This design was run with a modified .lib file in place of the original IHP SG13G2 PDK's. Gate delays, capacitances and power were changed (see the excerpt below), so these are not the results of the original IHP SG13G2. The PDK's .lef, .gds and wire RC files are unchanged.

`config.mk`:
```
export PLATFORM = ihp-sg13g2
export DESIGN_NAME = c17v2_bist_ctrl
export DESIGN_NICKNAME = d
export VERILOG_FILES = /design/src/rtl/c17v2_bist_pkg.sv /design/src/rtl/c17v2_resp_cnt.sv /design/src/rtl/c17v2_bist_ctrl.sv
export SDC_FILE = /design/constraint.sdc
export NUM_CORES = 1
export LEC_CHECK = 0
export ABC_AREA = 1
export BUFFER_PORTS_ARGS = -buffer_cell sg13g2_buf_4
export CAP_MARGIN = 20
export CORE_AREA = 25 25 130 133
export DETAILED_ROUTE_END_ITERATION = 12
export DIE_AREA = 0 0 155 158
export LIB_FILES = /design/modified/sg13g2_stdcell_typ_1p20V_25C.lib
export SLEW_MARGIN = 25
export SYNTH_ARGS = -nofsm -noshare
export SYNTH_HDL_FRONTEND = slang
export SYNTH_SLANG_ARGS = --single-unit
```
`constraint.sdc`:
```
create_clock -name clk -period 1.7 [get_ports clk]
set_input_delay 0.34 -clock clk [delete_from_list [all_inputs] [get_ports clk]]
set_output_delay 0.34 -clock clk [all_outputs]
set_load 0.005 [all_outputs]
```
`src/rtl/c17v2_bist_pkg.sv`:
```
`default_nettype none
// ============================================================================
// Module      : c17v2_bist_pkg
// Description : Shared types and sizing constants for the C17V2 BIST
//               controller: FSM state encoding, pattern/count/timer widths.
// Revision    : 1.0  initial release
// ============================================================================
package c17v2_bist_pkg;

    localparam int PAT_W        = 5;   // CUT input width (G1gat..G5gat)
    localparam int CNT_W        = 6;   // ones-count width, holds 0..32
    localparam int NUM_PATTERNS = 32;  // exhaustive vector count
    localparam int TMR_W        = 4;   // settle timer width, holds 0..15

    typedef enum logic [2:0] {
        ST_IDLE    = 3'd0,
        ST_SETTLE  = 3'd1,
        ST_CAPTURE = 3'd2,
        ST_COMPARE = 3'd3,
        ST_DONE    = 3'd4
    } state_t;

endpackage
`default_nettype wire

```
`src/rtl/c17v2_resp_cnt.sv`:
```
`default_nettype none
// ============================================================================
// Module      : c17v2_resp_cnt
// Description : Ones-counter compacting one CUT output over a test run.
//               clk   in  clock
//               rst   in  asynchronous active-high reset
//               clr   in  synchronous clear (wins over en)
//               en    in  capture strobe; adds resp when high
//               resp  in  CUT response bit
//               count out accumulated ones-count
// Revision    : 1.0  initial release
// ============================================================================
module c17v2_resp_cnt
    import c17v2_bist_pkg::*;
(
    input  logic             clk,
    input  logic             rst,
    input  logic             clr,
    input  logic             en,
    input  logic             resp,
    output logic [CNT_W-1:0] count
);

    localparam logic [CNT_W-1:0] c_cnt_max = CNT_W'(NUM_PATTERNS);

    logic [CNT_W-1:0] r_count;

    // At most NUM_PATTERNS captures occur between clears, so the ceiling is
    // never reached in normal use; the guard just makes wrap impossible.
    always_ff @(posedge clk or posedge rst) begin
        if (rst) begin
            r_count <= '0;
        end else if (clr) begin
            r_count <= '0;
        end else if (en && resp && (r_count != c_cnt_max)) begin
            r_count <= r_count + CNT_W'(1);
        end
    end

    assign count = r_count;

endmodule
`default_nettype wire

```
`src/rtl/c17v2_bist_ctrl.sv`:
```
`default_nettype none
// ============================================================================
// Module      : c17v2_bist_ctrl
// Description : Exhaustive-vector BIST controller for the C17V2 benchmark.
//               Applies vectors 0..31, holds each SETTLE_CYCLES cycles,
//               counts ones on G6gat/G7gat and compares with golden counts.
//               clk    in  clock
//               rst    in  asynchronous active-high reset
//               start  in  begin a run (sampled in IDLE or DONE)
//               abort  in  cancel a run in progress
//               pat_o  out CUT stimulus, bit0 -> G1gat .. bit4 -> G5gat
//               g6_i   in  CUT G6gat response
//               g7_i   in  CUT G7gat response
//               busy   out run in progress
//               done   out result valid
//               pass   out both counts matched golden
//               cnt_g6 out G6gat ones-count
//               cnt_g7 out G7gat ones-count
// Revision    : 1.0  initial release
// ============================================================================
module c17v2_bist_ctrl
    import c17v2_bist_pkg::*;
#(
    parameter int SETTLE_CYCLES = 1,   // legal range 1..15
    parameter int GOLD_G6       = 18,
    parameter int GOLD_G7       = 18
) (
    input  logic             clk,
    input  logic             rst,
    input  logic             start,
    input  logic             abort,
    output logic [PAT_W-1:0] pat_o,
    input  logic             g6_i,
    input  logic             g7_i,
    output logic             busy,
    output logic             done,
    output logic             pass,
    output logic [CNT_W-1:0] cnt_g6,
    output logic [CNT_W-1:0] cnt_g7
);

    localparam logic [TMR_W-1:0] c_tmr_last = TMR_W'(SETTLE_CYCLES - 1);
    localparam logic [PAT_W-1:0] c_pat_last = PAT_W'(NUM_PATTERNS - 1);
    localparam logic [CNT_W-1:0] c_gold_g6  = CNT_W'(GOLD_G6);
    localparam logic [CNT_W-1:0] c_gold_g7  = CNT_W'(GOLD_G7);

    state_t           r_state;
    state_t           w_next;
    logic [PAT_W-1:0] r_pat;
    logic [TMR_W-1:0] r_tmr;
    logic             r_pass;

    logic w_clear;      // start of a run or abort: wipe pattern/timer/counts/pass
    logic w_pat_inc;
    logic w_tmr_inc;
    logic w_tmr_clr;
    logic w_cnt_en;
    logic w_pass_set;

    // ------------------------------------------------------------------
    // State register
    // ------------------------------------------------------------------
    always_ff @(posedge clk or posedge rst) begin
        if (rst) begin
            r_state <= ST_IDLE;
        end else begin
            r_state <= w_next;
        end
    end

    // ------------------------------------------------------------------
    // Next-state and control decode
    // ------------------------------------------------------------------
    always_comb begin
        w_next     = r_state;
        w_clear    = 1'b0;
        w_pat_inc  = 1'b0;
        w_tmr_inc  = 1'b0;
        w_tmr_clr  = 1'b0;
        w_cnt_en   = 1'b0;
        w_pass_set = 1'b0;
        case (r_state)
            ST_IDLE, ST_DONE: begin
                if (start) begin
                    w_next  = ST_SETTLE;
                    w_clear = 1'b1;
                end
            end
            ST_SETTLE: begin
                if (abort) begin
                    w_next  = ST_IDLE;
                    w_clear = 1'b1;
                end else if (r_tmr == c_tmr_last) begin
                    w_next = ST_CAPTURE;
                end else begin
                    w_tmr_inc = 1'b1;
                end
            end
            ST_CAPTURE: begin
                if (abort) begin
                    w_next  = ST_IDLE;
                    w_clear = 1'b1;
                end else begin
                    w_cnt_en = 1'b1;
                    if (r_pat == c_pat_last) begin
                        w_next = ST_COMPARE;
                    end else begin
                        w_next    = ST_SETTLE;
                        w_pat_inc = 1'b1;
                        w_tmr_clr = 1'b1;
                    end
                end
            end
            ST_COMPARE: begin
                if (abort) begin
                    w_next  = ST_IDLE;
                    w_clear = 1'b1;
                end else begin
                    w_next     = ST_DONE;
                    w_pass_set = 1'b1;
                end
            end
            default: begin
                w_next  = ST_IDLE;
                w_clear = 1'b1;
            end
        endcase
    end

    // ------------------------------------------------------------------
    // Pattern register, settle timer and pass flag
    // ------------------------------------------------------------------
    always_ff @(posedge clk or posedge rst) begin
        if (rst) begin
            r_pat  <= '0;
            r_tmr  <= '0;
            r_pass <= 1'b0;
        end else begin
            if (w_clear) begin
                r_pat <= '0;
            end else if (w_pat_inc) begin
                r_pat <= r_pat + PAT_W'(1);
            end

            if (w_clear || w_tmr_clr) begin
                r_tmr <= '0;
            end else if (w_tmr_inc) begin
                r_tmr <= r_tmr + TMR_W'(1);
            end

            if (w_clear) begin
                r_pass <= 1'b0;
            end else if (w_pass_set) begin
                r_pass <= (cnt_g6 == c_gold_g6) && (cnt_g7 == c_gold_g7);
            end
        end
    end

    // ------------------------------------------------------------------
    // Response compaction
    // ------------------------------------------------------------------
    c17v2_resp_cnt u_cnt_g6 (
        .clk   (clk),
        .rst   (rst),
        .clr   (w_clear),
        .en    (w_cnt_en),
        .resp  (g6_i),
        .count (cnt_g6)
    );

    c17v2_resp_cnt u_cnt_g7 (
        .clk   (clk),
        .rst   (rst),
        .clr   (w_clear),
        .en    (w_cnt_en),
        .resp  (g7_i),
        .count (cnt_g7)
    );

    assign pat_o = r_pat;
    assign busy  = (r_state == ST_SETTLE) || (r_state == ST_CAPTURE) ||
                   (r_state == ST_COMPARE);
    assign done  = (r_state == ST_DONE);
    assign pass  = r_pass;

endmodule
`default_nettype wire
```
`ihp-sg13g2_excerpts/config.mk`:
```
# From ihp-sg13g2/config.mk (excerpt)
# The design's config.mk overrides what is set with ?=.
export DONT_USE_CELLS += \
sg13g2_lgcp_1 \
sg13g2_sighold \
sg13g2_slgcp_1 \
sg13g2_dfrbp_2
export CORE_MARGIN ?= 17.5
export PLACE_DENSITY ?= 0.65
export MIN_ROUTING_LAYER    ?= Metal2
export MAX_ROUTING_LAYER    ?= Metal5
```
`ihp-sg13g2_excerpts/tech.lef`:
```
# From ihp-sg13g2/lef/sg13g2_tech.lef (excerpt)
LAYER Metal1
  TYPE ROUTING ;
  DIRECTION HORIZONTAL ;
  PITCH 0.42 ;
  WIDTH 0.16 ;
END Metal1
LAYER Metal2
  TYPE ROUTING ;
  DIRECTION VERTICAL ;
  PITCH 0.48 ;
  WIDTH 0.20 ;
END Metal2
LAYER Metal3
  TYPE ROUTING ;
  DIRECTION HORIZONTAL ;
  PITCH 0.42 ;
  WIDTH 0.20 ;
END Metal3
LAYER Metal4
  TYPE ROUTING ;
  DIRECTION VERTICAL ;
  PITCH 0.48 ;
  WIDTH 0.20 ;
END Metal4
LAYER Metal5
  TYPE ROUTING ;
  DIRECTION HORIZONTAL ;
  PITCH 0.42 ;
  WIDTH 0.20 ;
END Metal5
# From ihp-sg13g2/lef/sg13g2_stdcell.lef (excerpt)
SITE CoreSite
  CLASS CORE ;
  SIZE 0.48 BY 3.78 ;
END CoreSite
```
`ihp-sg13g2_excerpts/setRC.tcl`:
```
# From ihp-sg13g2/setRC.tcl (excerpt)
# Resistance in kohm and capacitance in pF, per um of wire. Final timing uses extracted values instead.
set_layer_rc -layer Metal2 -resistance 2.53519E-03 -capacitance 1.69121E-04
set_layer_rc -layer Metal3 -resistance 1.54329E-03 -capacitance 1.82832E-04
set_layer_rc -layer Metal4 -resistance 6.31424E-04 -capacitance 1.66454E-04
set_layer_rc -layer Metal5 -resistance 6.84051E-04 -capacitance 8.57431E-05
set_wire_rc -signal -resistance 2.07259E-03 -capacitance 1.73072E-04
set_wire_rc -clock -resistance 2.48603E-03 -capacitance 1.44812E-04
```
`ihp-sg13g2_excerpts/modified/cells.lib`:
```
/* modified .lib: these are not the original PDK's values */
/* An excerpt, not the whole library; the values are the modified ones that the flow read. Cells:
   for some kinds of gate, the type with the most instances after synthesis of the first run. Some
   cells of the worst setup path after synthesis of the first run are included. Delay tables are
   given for some arcs of that path, cut to the rows and columns near its slews and loads. Further
   tables are examples, with their first few index points only. Everything else is left out. */
/* /design/modified/sg13g2_stdcell_typ_1p20V_25C.lib (modified) */
library (sg13g2_stdcell_typ_1p20V_25C) {
  delay_model : table_lookup;
  capacitive_load_unit (1,pf);
  leakage_power_unit : "1pW";
  time_unit : "1ns";
  voltage_unit : "1V";
  input_threshold_pct_fall : 50;
  input_threshold_pct_rise : 50;
  nom_voltage : 1.2;
  output_threshold_pct_fall : 50;
  output_threshold_pct_rise : 50;
  slew_lower_threshold_pct_fall : 20;
  slew_lower_threshold_pct_rise : 20;
  slew_upper_threshold_pct_fall : 80;
  slew_upper_threshold_pct_rise : 80;
  power_lut_template (POWER_7x7ds1) {
    variable_1 : input_transition_time;
    variable_2 : total_output_net_capacitance;
  }
  lu_table_template (TIMING_DELAY_7x7ds1) {
    variable_1 : input_net_transition;
    variable_2 : total_output_net_capacitance;
  }
  power_lut_template (passive_POWER_7x1ds1) {
    variable_1 : input_transition_time;
  }
  cell (sg13g2_a21oi_1) {
    area : 9.072;
    cell_leakage_power : 108.753;
    pin (Y) {
      direction : "output";
      function : "!((A1*A2)+B1)";
      max_capacitance : 0.3;
      timing () {
        related_pin : "A1";
        timing_sense : negative_unate;
        timing_type : combinational;
        cell_rise (TIMING_DELAY_7x7ds1) {
          index_1 ("0.0186, 0.0966");
          index_2 ("0.001, 0.0234, 0.039");
          values ( \
            "0.0666125, 0.253758, 0.381605", \
            "0.10316, 0.29985, 0.428299" \
          );
        }
      }
    }
    pin (A1) {
      direction : "input";
      capacitance : 0.00325503;
    }
    pin (A2) {
      direction : "input";
      capacitance : 0.00329345;
    }
    pin (B1) {
      direction : "input";
      capacitance : 0.00310855;
    }
  }
  cell (sg13g2_and2_1) {
    area : 9.072;
    cell_leakage_power : 205.039;
    pin (X) {
      direction : "output";
      function : "(A*B)";
      max_capacitance : 0.3;
      timing () {
        related_pin : "B";
        timing_sense : positive_unate;
        timing_type : combinational;
        cell_rise (TIMING_DELAY_7x7ds1) {
          index_1 ("0.0186, 0.0966");
          index_2 ("0.001, 0.0234");
          values ( \
            "0.0680298, 0.134119", \
            "0.0977107, 0.164557" \
          );
        }
      }
    }
    pin (A) {
      direction : "input";
      capacitance : 0.00381384;
    }
    pin (B) {
      direction : "input";
      capacitance : 0.00380418;
    }
  }
  cell (sg13g2_and2_2) {
    area : 10.8864;
    pin (X) {
      direction : "output";
      function : "(A*B)";
      max_capacitance : 0.6;
      timing () {
        related_pin : "A";
        timing_sense : positive_unate;
        timing_type : combinational;
        cell_rise (TIMING_DELAY_7x7ds1) {
          index_1 ("0.0966, 0.174");
          index_2 ("0.001, 0.0468");
          values ( \
            "0.113704, 0.189226", \
            "0.138688, 0.216037" \
          );
        }
      }
    }
    pin (A) {
      direction : "input";
      capacitance : 0.00380796;
    }
    pin (B) {
      direction : "input";
      capacitance : 0.00382983;
    }
  }
  cell (sg13g2_buf_8) {
    area : 23.5872;
    cell_leakage_power : 845.082;
    pin (X) {
      direction : "output";
      function : "A";
      max_capacitance : 2.4;
      timing () {
        related_pin : "A";
        timing_sense : positive_unate;
        timing_type : combinational;
        cell_rise (TIMING_DELAY_7x7ds1) {
          index_1 ("0.0186, 0.0966, 0.174");
          index_2 ("0.001, 0.1872, 0.312");
          values ( \
            "0.0832469, 0.191779, 0.257141", \
            "0.139581, 0.249866, 0.315005", \
            "0.176231, 0.289441, 0.354441" \
          );
        }
      }
    }
    pin (A) {
      direction : "input";
      capacitance : 0.00865144;
    }
  }
  cell (sg13g2_dfrbpq_1) {
    area : 48.9888;
    cell_leakage_power : 796.405;
    pin (Q) {
      direction : "output";
      function : "IQ";
      max_capacitance : 0.3;
      timing () {
        related_pin : "CLK";
        timing_sense : non_unate;
        timing_type : rising_edge;
        cell_rise (TIMING_DELAY_7x7ds1) {
          index_1 ("0.0186, 0.0966");
          index_2 ("0.001, 0.0234, 0.039");
          values ( \
            "0.24072, 0.341196, 0.407903", \
            "0.29858, 0.399941, 0.466826" \
          );
        }
      }
    }
    pin (CLK) {
      direction : "input";
      capacitance : 0.00310204;
      internal_power () {
        rise_power (passive_POWER_7x1ds1) {
          index_1 ("0.0186, 0.0966");
          values ( \
            "0.00751182, 0.00724914" \
          );
        }
      }
    }
    pin (D) {
      direction : "input";
      capacitance : 0.00158997;
    }
    pin (RESET_B) {
      direction : "input";
      capacitance : 0.00569706;
    }
    ff (IQ,IQN) {
      clear : "RESET_B'";
      clocked_on : "CLK";
      next_state : "D";
    }
  }
  cell (sg13g2_inv_1) {
    area : 5.4432;
    cell_leakage_power : 52.2927;
    pin (Y) {
      direction : "output";
      function : "!(A)";
      max_capacitance : 0.3;
    }
    pin (A) {
      direction : "input";
      capacitance : 0.00387106;
    }
  }
  cell (sg13g2_inv_2) {
    area : 7.2576;
    pin (Y) {
      direction : "output";
      function : "!(A)";
      max_capacitance : 0.6;
      timing () {
        related_pin : "A";
        timing_sense : negative_unate;
        timing_type : combinational;
        cell_rise (TIMING_DELAY_7x7ds1) {
          index_1 ("0.0966, 0.174");
          index_2 ("0.001, 0.0468");
          values ( \
            "0.0420794, 0.158395", \
            "0.0516581, 0.200131" \
          );
        }
      }
    }
    pin (A) {
      direction : "input";
      capacitance : 0.00766109;
    }
  }
  cell (sg13g2_nand2_1) {
    area : 7.2576;
    cell_leakage_power : 142.992;
    pin (Y) {
      direction : "output";
      function : "!(A*B)";
      max_capacitance : 0.3;
      internal_power () {
        related_pin : "B";
        rise_power (POWER_7x7ds1) {
          index_1 ("0.0186, 0.0966, 0.174");
          index_2 ("0.001, 0.0234");
          values ( \
            "0.00122762, 0.00132047", \
            "0.00113161, 0.0012348", \
            "0.00120483, 0.00119599" \
          );
        }
      }
    }
    pin (A) {
      direction : "input";
      capacitance : 0.00360741;
    }
    pin (B) {
      direction : "input";
      capacitance : 0.00372265;
    }
  }
  cell (sg13g2_nand2_2) {
    area : 10.8864;
    pin (Y) {
      direction : "output";
      function : "!(A*B)";
      max_capacitance : 0.6;
      timing () {
        related_pin : "A";
        timing_sense : negative_unate;
        timing_type : combinational;
        cell_fall (TIMING_DELAY_7x7ds1) {
          index_1 ("0.174, 0.3294");
          index_2 ("0.001, 0.0468");
          values ( \
            "0.0767834, 0.261421", \
            "0.0969461, 0.33327" \
          );
        }
      }
    }
    pin (A) {
      direction : "input";
      capacitance : 0.00698952;
    }
    pin (B) {
      direction : "input";
      capacitance : 0.00714141;
    }
  }
  cell (sg13g2_nand3_1) {
    area : 9.072;
    pin (Y) {
      direction : "output";
      function : "!(A*B*C)";
      max_capacitance : 0.3;
      timing () {
        related_pin : "A";
        timing_sense : negative_unate;
        timing_type : combinational;
        cell_fall (TIMING_DELAY_7x7ds1) {
          index_1 ("0.0186, 0.0966, 0.174");
          index_2 ("0.001, 0.0234");
          values ( \
            "0.0557906, 0.228909", \
            "0.0881642, 0.275693", \
            "0.108754, 0.320458" \
          );
        }
      }
    }
    pin (A) {
      direction : "input";
      capacitance : 0.00359971;
    }
    pin (B) {
      direction : "input";
      capacitance : 0.00376186;
    }
    pin (C) {
      direction : "input";
      capacitance : 0.00372396;
    }
  }
  cell (sg13g2_nor2_1) {
    area : 7.2576;
    cell_leakage_power : 79.6066;
    pin (Y) {
      direction : "output";
      function : "!(A+B)";
      max_capacitance : 0.3;
      timing () {
        related_pin : "A";
        timing_sense : negative_unate;
        timing_type : combinational;
        cell_rise (TIMING_DELAY_7x7ds1) {
          index_1 ("0.0186, 0.0966");
          index_2 ("0.001, 0.0234");
          values ( \
            "0.0696335, 0.287042", \
            "0.108914, 0.338706" \
          );
        }
      }
    }
    pin (A) {
      direction : "input";
      capacitance : 0.00310149;
    }
    pin (B) {
      direction : "input";
      capacitance : 0.00297744;
    }
  }
  cell (sg13g2_o21ai_1) {
    area : 9.072;
    cell_leakage_power : 207.69;
    pin (Y) {
      direction : "output";
      function : "!((A1+A2)*B1)";
      max_capacitance : 0.3;
      timing () {
        related_pin : "A2";
        timing_sense : negative_unate;
        timing_type : combinational;
        cell_rise (TIMING_DELAY_7x7ds1) {
          index_1 ("0.0186, 0.0966, 0.174, 0.3294");
          index_2 ("0.001, 0.0234");
          values ( \
            "0.0573141, 0.212037", \
            "0.0861395, 0.246952", \
            "0.106371, 0.281059", \
            "0.135559, 0.344462" \
          );
        }
      }
      internal_power () {
        related_pin : "B1";
        rise_power (POWER_7x7ds1) {
          index_1 ("0.0186, 0.0966");
          index_2 ("0.001, 0.0234");
          values ( \
            "0.00126008, 0.0016422", \
            "0.00114597, 0.00146658" \
          );
        }
      }
    }
    pin (A1) {
      direction : "input";
      capacitance : 0.00364127;
    }
    pin (A2) {
      direction : "input";
      capacitance : 0.00360785;
    }
    pin (B1) {
      direction : "input";
      capacitance : 0.0034664;
    }
  }
  cell (sg13g2_xnor2_1) {
    area : 14.5152;
    cell_leakage_power : 206.453;
    pin (Y) {
      direction : "output";
      function : "!(A^B)";
      max_capacitance : 0.3;
      timing () {
        related_pin : "A";
        timing_sense : non_unate;
        timing_type : combinational;
        cell_rise (TIMING_DELAY_7x7ds1) {
          index_1 ("0.0186, 0.0966, 0.174");
          index_2 ("0.001, 0.0234");
          values ( \
            "0.0658193, 0.225562", \
            "0.0991447, 0.264485", \
            "0.119847, 0.298104" \
          );
        }
      }
    }
    pin (A) {
      direction : "input";
      capacitance : 0.00584666;
    }
    pin (B) {
      direction : "input";
      capacitance : 0.00529184;
    }
  }
}
```
Results with the modified .lib:
## Cells and area after synthesis of the first run, for the excerpt's cell types

Instances and area:

| cell type | number | area of all instances (um^2) |
|---|---|---|
| o21ai_1 | 27 | 244.9 |
| inv_1 | 27 | 147.0 |
| dfrbpq_1 | 25 | 1,224.7 |
| nand2_1 | 23 | 166.9 |
| nand3_1 | 21 | 190.5 |
| nor2_1 | 18 | 130.6 |
| and2_1 | 8 | 72.6 |
| xnor2_1 | 7 | 101.6 |
| nand2_2 | 3 | 32.7 |
| a21oi_1 | 3 | 27.2 |
| inv_2 | 3 | 21.8 |
| buf_8 | 1 | 23.6 |
| and2_2 | 1 | 10.9 |
| types not in the excerpt (12) | 23 | 264.9 |
| all cells | 190 | 2,659.9 |

## Slew, load and delay along the worst setup path after synthesis of the first run

OpenSTA, ideal clock, no wires.

| start of the path | value |
|---|---|
| path kind | reg2reg |
| launch clock arrival | 0.0000 ns |

Arcs:

| cell type | timing arc | edges | input slew (ns) | fanout | load (pF) | cell delay (ns) |
|---|---|---|---|---|---|---|
| dfrbpq_1 | CLK -> Q | rise -> rise | 0.0000 | 5 | 0.0216 | 0.3191 |
| and2_2 | A -> X | rise -> rise | 0.1481 | 3 | 0.0127 | 0.1500 |
| nand3_1 | A -> Y | rise -> fall | 0.0467 | 3 | 0.0089 | 0.1304 |
| o21ai_1 | A2 -> Y | fall -> rise | 0.1402 | 5 | 0.0217 | 0.2533 |
| nand2_2 | A -> Y | rise -> fall | 0.2464 | 5 | 0.0208 | 0.1762 |
| inv_2 | A -> Y | fall -> rise | 0.1379 | 4 | 0.0153 | 0.0889 |
| and2_1 | B -> X | rise -> rise | 0.0728 | 1 | 0.0016 | 0.0904 |

| at the end point | value |
|---|---|
| arrival time | 1.2082 ns |
| data required time | 1.5204 ns |
| setup slack | 0.3122 ns |

Results with the modified .lib:
==> flow_summary.json, run 1 <==
{
  "io_pins": 26,
  "dp_hpwl_mm": 4.17,
  "syn2layout_area_growth_pct": 23.7,
  "ir_worst_vdd_mv": 4.23,
  "pwr-share-comb_pct": 32.6,
  "final_antenna_net_count": 0,
  "n_tap_cell": 0,
  "cp_max_fo": 6,
  "worst-r2r-cell-count": 8,
  "status": "complete, no violations",
  "setup_viol": 0,
  "start_kind": "flip-flop",
  "n_antenna_cell": 0,
  "fin_nets": 246,
  "clock-root-buffer": "buf_4",
  "drv_cap": 0,
  "end_kind": "flip-flop",
  "via_per_inst": 5.49,
  "die_height_um": 158,
  "yosysSeqAreaShare_pct": 46.0,
  "first_global_vias": 1380,
  "clk_pin_slew_ns": 0.08,
  "synth_top_cell_by_area": "dfrbpq_1",
  "clkSinkCount": 25,
  "yosys_warnings": 1,
  "crit_arrival_ns": 1.76,
  "ys_top_cells_by_count": "inv_1, o21ai_1, dfrbpq_1, nand2_1, nand3_1",
  "worst_pin_slew_ns": 0.287,
  "yosys-top-cells-area": "dfrbpq_1, o21ai_1, nand3_1, nand2_1, inv_1",
  "finalPower_mw": 1.41,
  "grt_pass1_wl_mm": 8.19,
  "drv_slew": 0,
  "p_int_uw": 958,
  "place_congestion": 0.482,
  "power_switching_uw": 451,
  "synth_area_mm2": 0.00266,
  "drc": 0,
  "grt_antenna_before_repair": 0,
  "hp-class": "input pin to flip-flop",
  "pre_cts_slack_ns": 0.0394,
  "finalWirelength_mm": 5.28,
  "rows": 28,
  "drt-wirelength-per-cell_um": 21.9,
  "start_util_pct": 24.1,
  "cts-buffers-inserted": 5,
  "synth.distinct_cells": 25,
  "fillers": 781,
  "yosysTopAreaCellShare_pct": 46.0,
  "drv_fanout": 0,
  "drive_above_1_share_pct": 22.4,
  "finalWorstPathRequiredPeriod_ns": 1.62,
  "overflow": 0,
  "synth_ff_type": "dfrbpq_1",
  "crit_required_ns": 1.83,
  "p_leak_nw": 496,
  "ys_ff_latch": 25,
  "dp_cells": 226,
  "reg2reg_slack_ns": 0.08,
  "grt_max_degree": 9,
  "numPortBuffers": 25,
  "post-route-period-util_pct": 95.6,
  "routed-via-count": 1323,
  "stdcell_count": 241,
  "dr.pass1.iters": 4,
  "p_seq_share_pct": 44.4,
  "synthCells": 190,
  "drt_iter0_markers": 41,
  "track_usage_pct": 3.00,
  "critical_path_class": "flip-flop to flip-flop",
  "finalHoldViolations": 0,
  "die_w_um": 155,
  "core_mm2": 0.0110,
  "insertion_delay_ns": 0.32,
  "clockBufferDepth": 2,
  "synth.avg_cell_area_um2": 14.0,
  "power_switching_share_pct": 32.0,
  "cts_tree": "done",
  "cts_max_level": 2,
  "max_slew_margin_pct": 88.5,
  "fmax_mhz": 615,
  "synth_nets": 196,
  "finClkSkew_ns": 0.00444,
  "utilization_pct": 29.9,
  "p_clk_share_pct": 23.0,
  "setup_slack_ns": 0.0753,
  "min_path_cells": 4,
  "power_density_mw_per_mm2": 428,
  "cts_hold_buf": 0,
  "fp.dieArea_mm2": 0.0245
}
[cell type report]
cell class                 count  area, um2  share of cell area [%]
sequential                    25       1230                    37.4
multi-input combinational    132       1230                    37.3
timing repair buffer          46        550                    16.7
inverter                      30        169                    5.13
clock buffer                   8        116                    3.53
[cell families (layout without fill, tap and decap cells)]
logic type | count (synthesis) | count (layout) | share of synthesized area [%]
xor+xnor | 9 | 9 | 4.91
buf+inv | 33 | 84 | 8.12
flops | 25 | 25 | 46.0
compound gates | 31 | 31 | 10.7
simple gates | 92 | 92 | 30.2
[final timing paths]
path                              startpoint           endpoint
setup / recovery                  r_state[1]  u_cnt_g7.count[4]
hold / removal                          g6_i  u_cnt_g6.count[0]
setup reg to reg                  r_state[1]  u_cnt_g7.count[4]
hold reg to reg            u_cnt_g6.count[2]  u_cnt_g6.count[2]
max in group asynchronous                rst           r_tmr[1]
min in group asynchronous                rst           pat_o[1]
[power by group through the flow]
stage          Combinational (mW)  Sequential (mW)  Clock (mW)
2_1_floorplan               0.258            0.639           0
3_3_place_gp                0.412            0.632           0
3_5_place_dp                0.419            0.632           0
4_1_cts                     0.422            0.620       0.333
5_1_grt                     0.516            0.628       0.355
6_report                    0.459            0.626       0.324
[layer usage]
metal	up-vias	GRT usage, %	wire length, um
Metal4	0	0	70
Metal2	570	7.13	2850
Metal3	14	5.09	2350
Metal5	-	0	0
Metal1	739	-	-
[per-stage QoR]
step | TNS (ns) | hold WS [ns] | instance area, um2
floorplan | 0 | 0.463 | 2660
global placement | 0 | 0.452 | 3100
finish | 0 | 0.379 | 3290
detailed placement | 0 | 0.456 | 3100
CTS | 0 | 0.377 | 3220
global route | -0.0611 | 0.384 | 3290
[worst max-delay path: stages (launching register included)]
cell and delay [ns]:
dfrbpq_2 0.35, inv_2 0.09, nand3b_1 0.18, o21ai_1 0.17, buf_8 0.22, buf_1 0.15, buf_1 0.14, nand3_1 0.11
o21ai_1 0.06
[placed cells by master, fill, tap and decap left out, drive strengths merged]
cell,n
a21o,1
a21oi,3
and2,9
and3,4
and4,1
buf,54
dfrbpq,25
inv,30
nand2,26
nand2b,3
nand3,21
nand3b,2
nand4,4
nor2,19
nor2b,2
nor3,1
o21ai,27
xnor2,7
xor2,2
[flip-flops by register name (all words and copies together), names as in the netlist]
name,flops
r_state,3
r_tmr,4
u_cnt_g7.count,6
pat_o,5
pass,1
u_cnt_g6.count,6
[repair_timing]
item / 4_1_cts / 5_1_grt
setup buffers: 0 / 7
hold endpoints to repair: 0 / 0
setup endpoints to repair: 0 / 17
gates resized for setup: 0 / 8
Note: power is estimated with default switching activity, not from simulation.
==> run 2: changes to the inputs <==
BUFFER_PORTS_ARGS = default   (was -buffer_cell sg13g2_buf_4)
DONT_BUFFER_PORTS = 1   (was default)
Results with the modified .lib:
==> run 2 against run 1 <==
Cell area fell by 13%. Global-route usage fell by 0.10 points. Setup slack improved by 0.044 ns. Die area did not move. Count of clock-buffer cells in the layout unchanged. Combinational power down 28%. Clock skew is 0.00073 ns lower. Wire length decreased by 6.2%. Total power shrank 9.8%. Cell count shrank 12%. Hold slack worse by 0.072 ns. Clock power shrank 2%. Critical path type unchanged. Largest power group unchanged. Highest routed layer unchanged.
==> flow_summary.json, run 2 (synthesis gave the netlist of run 1 again) <==
{
  "p_int_uw": 860,
  "dr.pass1.iters": 4,
  "grt_max_degree": 9,
  "setup_slack_ns": 0.119,
  "hp-class": "input pin to flip-flop",
  "first_global_vias": 1245,
  "clockBufferDepth": 2,
  "power_switching_share_pct": 32.3,
  "top_usage_layer": "Metal2",
  "fin_nets": 217,
  "post-route-period-util_pct": 93.0,
  "grt_antenna_before_repair": 0,
  "power_switching_uw": 410,
  "critPathMostFrequentCell": "inv_2",
  "core_mm2": 0.0110,
  "numPortBuffers": 0,
  "status": "complete, no violations",
  "grt_pass1_wl_mm": 7.80,
  "cts_max_level": 2,
  "overflow": 0,
  "start_util_pct": 24.1,
  "grt_util_metal4_pct": 0,
  "cp_max_fo": 8,
  "critical_path_class": "flip-flop to flip-flop",
  "clock-root-buffer": "buf_4",
  "io_pins": 26,
  "n_tap_cell": 0,
  "drv_cap": 0,
  "dp_hpwl_mm": 4.15,
  "syn2layout_area_growth_pct": 7.84,
  "finalHoldViolations": 0,
  "die_w_um": 155,
  "drive_above_1_share_pct": 10.4,
  "crit_required_ns": 1.84,
  "p_seq_share_pct": 48.9,
  "pwr-share-comb_pct": 26.1,
  "n_antenna_cell": 0,
  "setup_viol": 0,
  "power_density_mw_per_mm2": 443,
  "fp.dieArea_mm2": 0.0245,
  "drv_fanout": 0,
  "utilization_pct": 26.0,
  "cts_hold_buf": 0,
  "finalPower_mw": 1.27,
  "crit_arrival_ns": 1.72,
  "finalWirelength_mm": 4.95,
  "insertion_delay_ns": 0.31,
  "critPathSlowestCell": "dfrbpq_1",
  "cpPeakStageDelay_ns": 0.36,
  "die_height_um": 158,
  "fmax_mhz": 633,
  "finClkSkew_ns": 0.00371,
  "max_slew_margin_pct": 88.6,
  "via_per_inst": 5.74,
  "finalWorstPathRequiredPeriod_ns": 1.58,
  "end_kind": "flip-flop",
  "place_congestion": 0.482,
  "p_clk_share_pct": 25.0,
  "layout_common_cells": "inv_1, o21ai_1, dfrbpq_1",
  "ir_worst_vdd_mv": 2.32,
  "drc": 0,
  "drt-wirelength-per-cell_um": 23.4,
  "cts-buffers-inserted": 5,
  "grt.metal2_usage_pct": 6.98,
  "metal3_usage_pct": 4.84,
  "routed-via-count": 1216,
  "hold-worst-slack_ns": 0.307,
  "track_usage_pct": 2.89,
  "p_leak_nw": 515,
  "start_kind": "flip-flop",
  "worst_pin_slew_ns": 0.287,
  "drt_iter0_markers": 54,
  "rsz0062_at_grt": "true",
  "setup_tns_ns": 0,
  "cts_tree": "done",
  "path_cells": "inv_2, nand3b_1, o21ai_1, buf_4, nand2_2, inv_2, and2_1",
  "clkSinkCount": 25,
  "clk_pin_slew_ns": 0.07,
  "drv_slew": 0,
  "pre_cts_slack_ns": 0.0980,
  "fillers": 774,
  "final_antenna_net_count": 0,
  "rows": 28
}
[run 2: changes by cell type in the layout (fill, tap and decap cells not counted), moves of 2 or more]
cell	before	now
buf_2	6	4
buf_4	34	9
dfrbpq_1	22	24
dfrbpq_2	3	1
nor2_1	16	18
nor2_2	3	1
[run 2: worst paths after layout]
kind | depth (start not counted) | end | slack [ns] | startpoint
hold / removal | 3 | u_cnt_g6.count[0] | 0.31 | g6_i
setup reg to reg | 7 | r_tmr[3] | 0.12 | r_state[1]
max in group asynchronous | 2 | r_state[2] | 0.87 | rst
hold reg to reg | 2 | u_cnt_g7.count[5] | 0.52 | u_cnt_g7.count[5]
min in group asynchronous | 1 | pat_o[2] | 0.48 | rst
setup / recovery | 7 | r_tmr[3] | 0.12 | r_state[1]
[run 2: cell type report]
| type | count | area, um2 | share of cell area, % |
|---|---|---|---|
| Clock buffer | 8 | 116 | 4.05 |
| Inverter | 30 | 169 | 5.88 |
| Multi-Input combinational cell | 132 | 1220 | 42.5 |
| Sequential cell | 25 | 1230 | 42.8 |
| Timing Repair Buffer | 17 | 138 | 4.81 |
[run 2: power by group through the flow]
stage	sequential (mW)	combinational (mW)	clock, mW
6_report	0.622	0.332	0.317
4_1_cts	0.621	0.326	0.327
3_3_place_gp	0.631	0.320	0
5_1_grt	0.626	0.378	0.344
3_5_place_dp	0.633	0.324	0
2_1_floorplan	0.639	0.258	0
[run 2: repair_timing]
action / CTS / global route
endpoints found under the setup margin: 0 / 18
setup buffers: 0 / 0
resized for setup: 0 / 4
[run 2: per-stage QoR]
| step | area, um2 | instances |
|---|---|---|
| 3_3_place_gp | 2740 | 204 |
| 2_1_floorplan | 2660 | 190 |
| 6_report | 2870 | 212 |
| 4_1_cts | 2860 | 212 |
| 5_1_grt | 2870 | 212 |
| 3_5_place_dp | 2740 | 204 |
[run 2: critical path: cells and delay by family (launching register included)]
| kind | cells | cell delay, ns |
|---|---|---|
| flops | 1 | 0.36 |
| buf+inv | 3 | 0.50 |
| compound gates | 1 | 0.14 |
| simple gates | 3 | 0.41 |
[run 2: per-layer routing]
layer | wire length, um | vias up
Metal1 | - | 678
Metal2 | 2630 | 523
Metal3 | 2270 | 15
Metal4 | 49 | 0
Metal5 | 0 | -
==> run 3: changes to the inputs <==
CORE_AREA = 25 25 96 99   (was 25 25 130 133)
DIE_AREA = 0 0 121 124   (was 0 0 155 158)
PLACE_DENSITY = 0.71   (was default)
Results with the modified .lib:
==> run 3 against run 2 <==
Hold slack gained 0.0044 ns. Die area shrank 39%. Sequential share of layout area grew 0.52 points. Critical endpoint unchanged. Largest cell class unchanged. Highest routed layer unchanged.
==> flow_summary.json, run 3 (synthesis gave the netlist of run 1 again) <==
{
  "status": "complete, no violations",
  "ir_worst_vdd_mv": 1.55,
  "finalWirelength_mm": 4.89,
  "layout_common_cells": "inv_1, o21ai_1, dfrbpq_1",
  "drt_iter0_markers": 75,
  "finalWorstPathRequiredPeriod_ns": 1.61,
  "p_leak_nw": 159,
  "cts_tree": "done",
  "place_congestion": 0.532,
  "cts_hold_buf": 0,
  "grt_antenna_before_repair": 0,
  "core_mm2": 0.00507,
  "wl_metal4_um": 154,
  "via_per_inst": 6.18,
  "clk_pin_slew_ns": 0.08,
  "drv_fanout": 0,
  "crit_required_ns": 1.83,
  "critPathSlowestCell": "dfrbpq_1",
  "critical_path_class": "flip-flop to flip-flop",
  "first_global_vias": 1276,
  "rsz0062_at_grt": "true",
  "dr.pass1.iters": 4,
  "fillers": 298,
  "drc": 0,
  "end_kind": "flip-flop",
  "multi_input_area_mm2": 0.00123,
  "drive_above_1_share_pct": 11.6,
  "grt_pass1_wl_mm": 7.86,
  "numPortBuffers": 0,
  "stdcell_count": 207,
  "n_tap_cell": 0,
  "hold-worst-slack_ns": 0.311,
  "crit_arrival_ns": 1.74,
  "start_util_pct": 52.5,
  "utilization_pct": 55.9,
  "finalHoldViolations": 0,
  "cp_max_fo": 8,
  "io_pins": 26,
  "routed-via-count": 1279,
  "fin_nets": 212,
  "fmax_mhz": 620,
  "wl_metal2_mm": 2.53,
  "max_slew_margin_pct": 86.3,
  "path_cells": "inv_2, nand3b_1, o21ai_1, buf_2, nand2_2, inv_2, and2_1",
  "clock-root-buffer": "buf_4",
  "n_antenna_cell": 0,
  "cts_max_level": 2,
  "power_density_mw_per_mm2": 447,
  "rows": 19,
  "cp_top_family": "buffers and inverters",
  "hp-class": "input pin to flip-flop",
  "clockBufferDepth": 2,
  "grt_max_degree": 9,
  "regArea_mm2": 0.00123,
  "post-route-period-util_pct": 94.9,
  "drv_cap": 0,
  "insertion_delay_ns": 0.30,
  "worst_pin_slew_ns": 0.343,
  "setup_viol": 0,
  "clkSinkCount": 25,
  "die_height_um": 124,
  "cpPeakStageDelay_ns": 0.36,
  "overflow": 0,
  "fp.dieArea_mm2": 0.0150,
  "final_antenna_net_count": 0,
  "drt-wirelength-per-cell_um": 23.6,
  "finClkSkew_ns": 0.00775,
  "syn2layout_area_growth_pct": 6.55,
  "cts-buffers-inserted": 5,
  "critPathMostFrequentCell": "inv_2",
  "start_kind": "flip-flop",
  "dp_hpwl_mm": 3.97,
  "die_w_um": 121,
  "path_buf_inv": 3,
  "drv_slew": 0,
  "track_usage_pct": 4.67,
  "dp_cells": 198,
  "wl_metal3_mm": 2.20
}
run 3: layer usage:
metal   part of all wire, %  up-vias  track usage, %
Metal5                    0        -               0
Metal4                  3.2        0               0
Metal3                   45       39            7.96
Metal2                   52      566            11.0
Metal1                    -      674               -
run 3: path summary, 6_finish.rpt:
check,cells past startpoint,endpoint,slack [ns],startpoint
min in group asynchronous,1,pat_o[4],0.48,rst
hold / removal,3,u_cnt_g6.count[1],0.31,g6_i
setup / recovery,7,r_tmr[3],0.09,r_state[1]
setup reg to reg,7,r_tmr[3],0.09,r_state[1]
max in group asynchronous,2,pat_o[0],0.86,rst
hold reg to reg,2,pat_o[1],0.53,pat_o[1]
run 3: where the power goes:
part	switching, mW	internal [mW]	total, mW
Clock	0.136	0.183	0.319
Sequential	0.0459	0.589	0.634
Combinational	0.233	0.0812	0.314
run 3: what timing repair did:
action	4_1_cts	5_1_grt
gates resized for setup	0	6
hold endpoints to repair	0	0
setup buffers	0	1
setup endpoints to repair	0	23
run 3: area by class of cell:
type                            instances  share of cell area, %
Timing Repair Buffer                   12                   3.39
Sequential cell                        25                   43.3
Multi-Input combinational cell        132                   43.3
Inverter                               30                   5.95
Clock buffer                            8                   4.10
run 3: worst reg2reg max path: cells and delay by family, from the launching register on:
kind                   cells  stage delay [ns]
flip-flops                 1             0.36
AND/OR/NAND/NOR            3             0.44
AO/OA/AOI/OAI              1             0.14
buffers and inverters      3             0.49
run 3: stage by stage:
step                total power [mW]  setup WS, ns  TNS [ns]  instance area, um2
floorplan                      0.897         0.312         0                2660
CTS                             1.26        0.0322         0                2810
global placement               0.930         0.140         0                2700
global route                    1.34       -0.0375    -0.226                2830
finish                          1.27        0.0859         0                2830
detailed placement             0.942        0.0750         0                2700
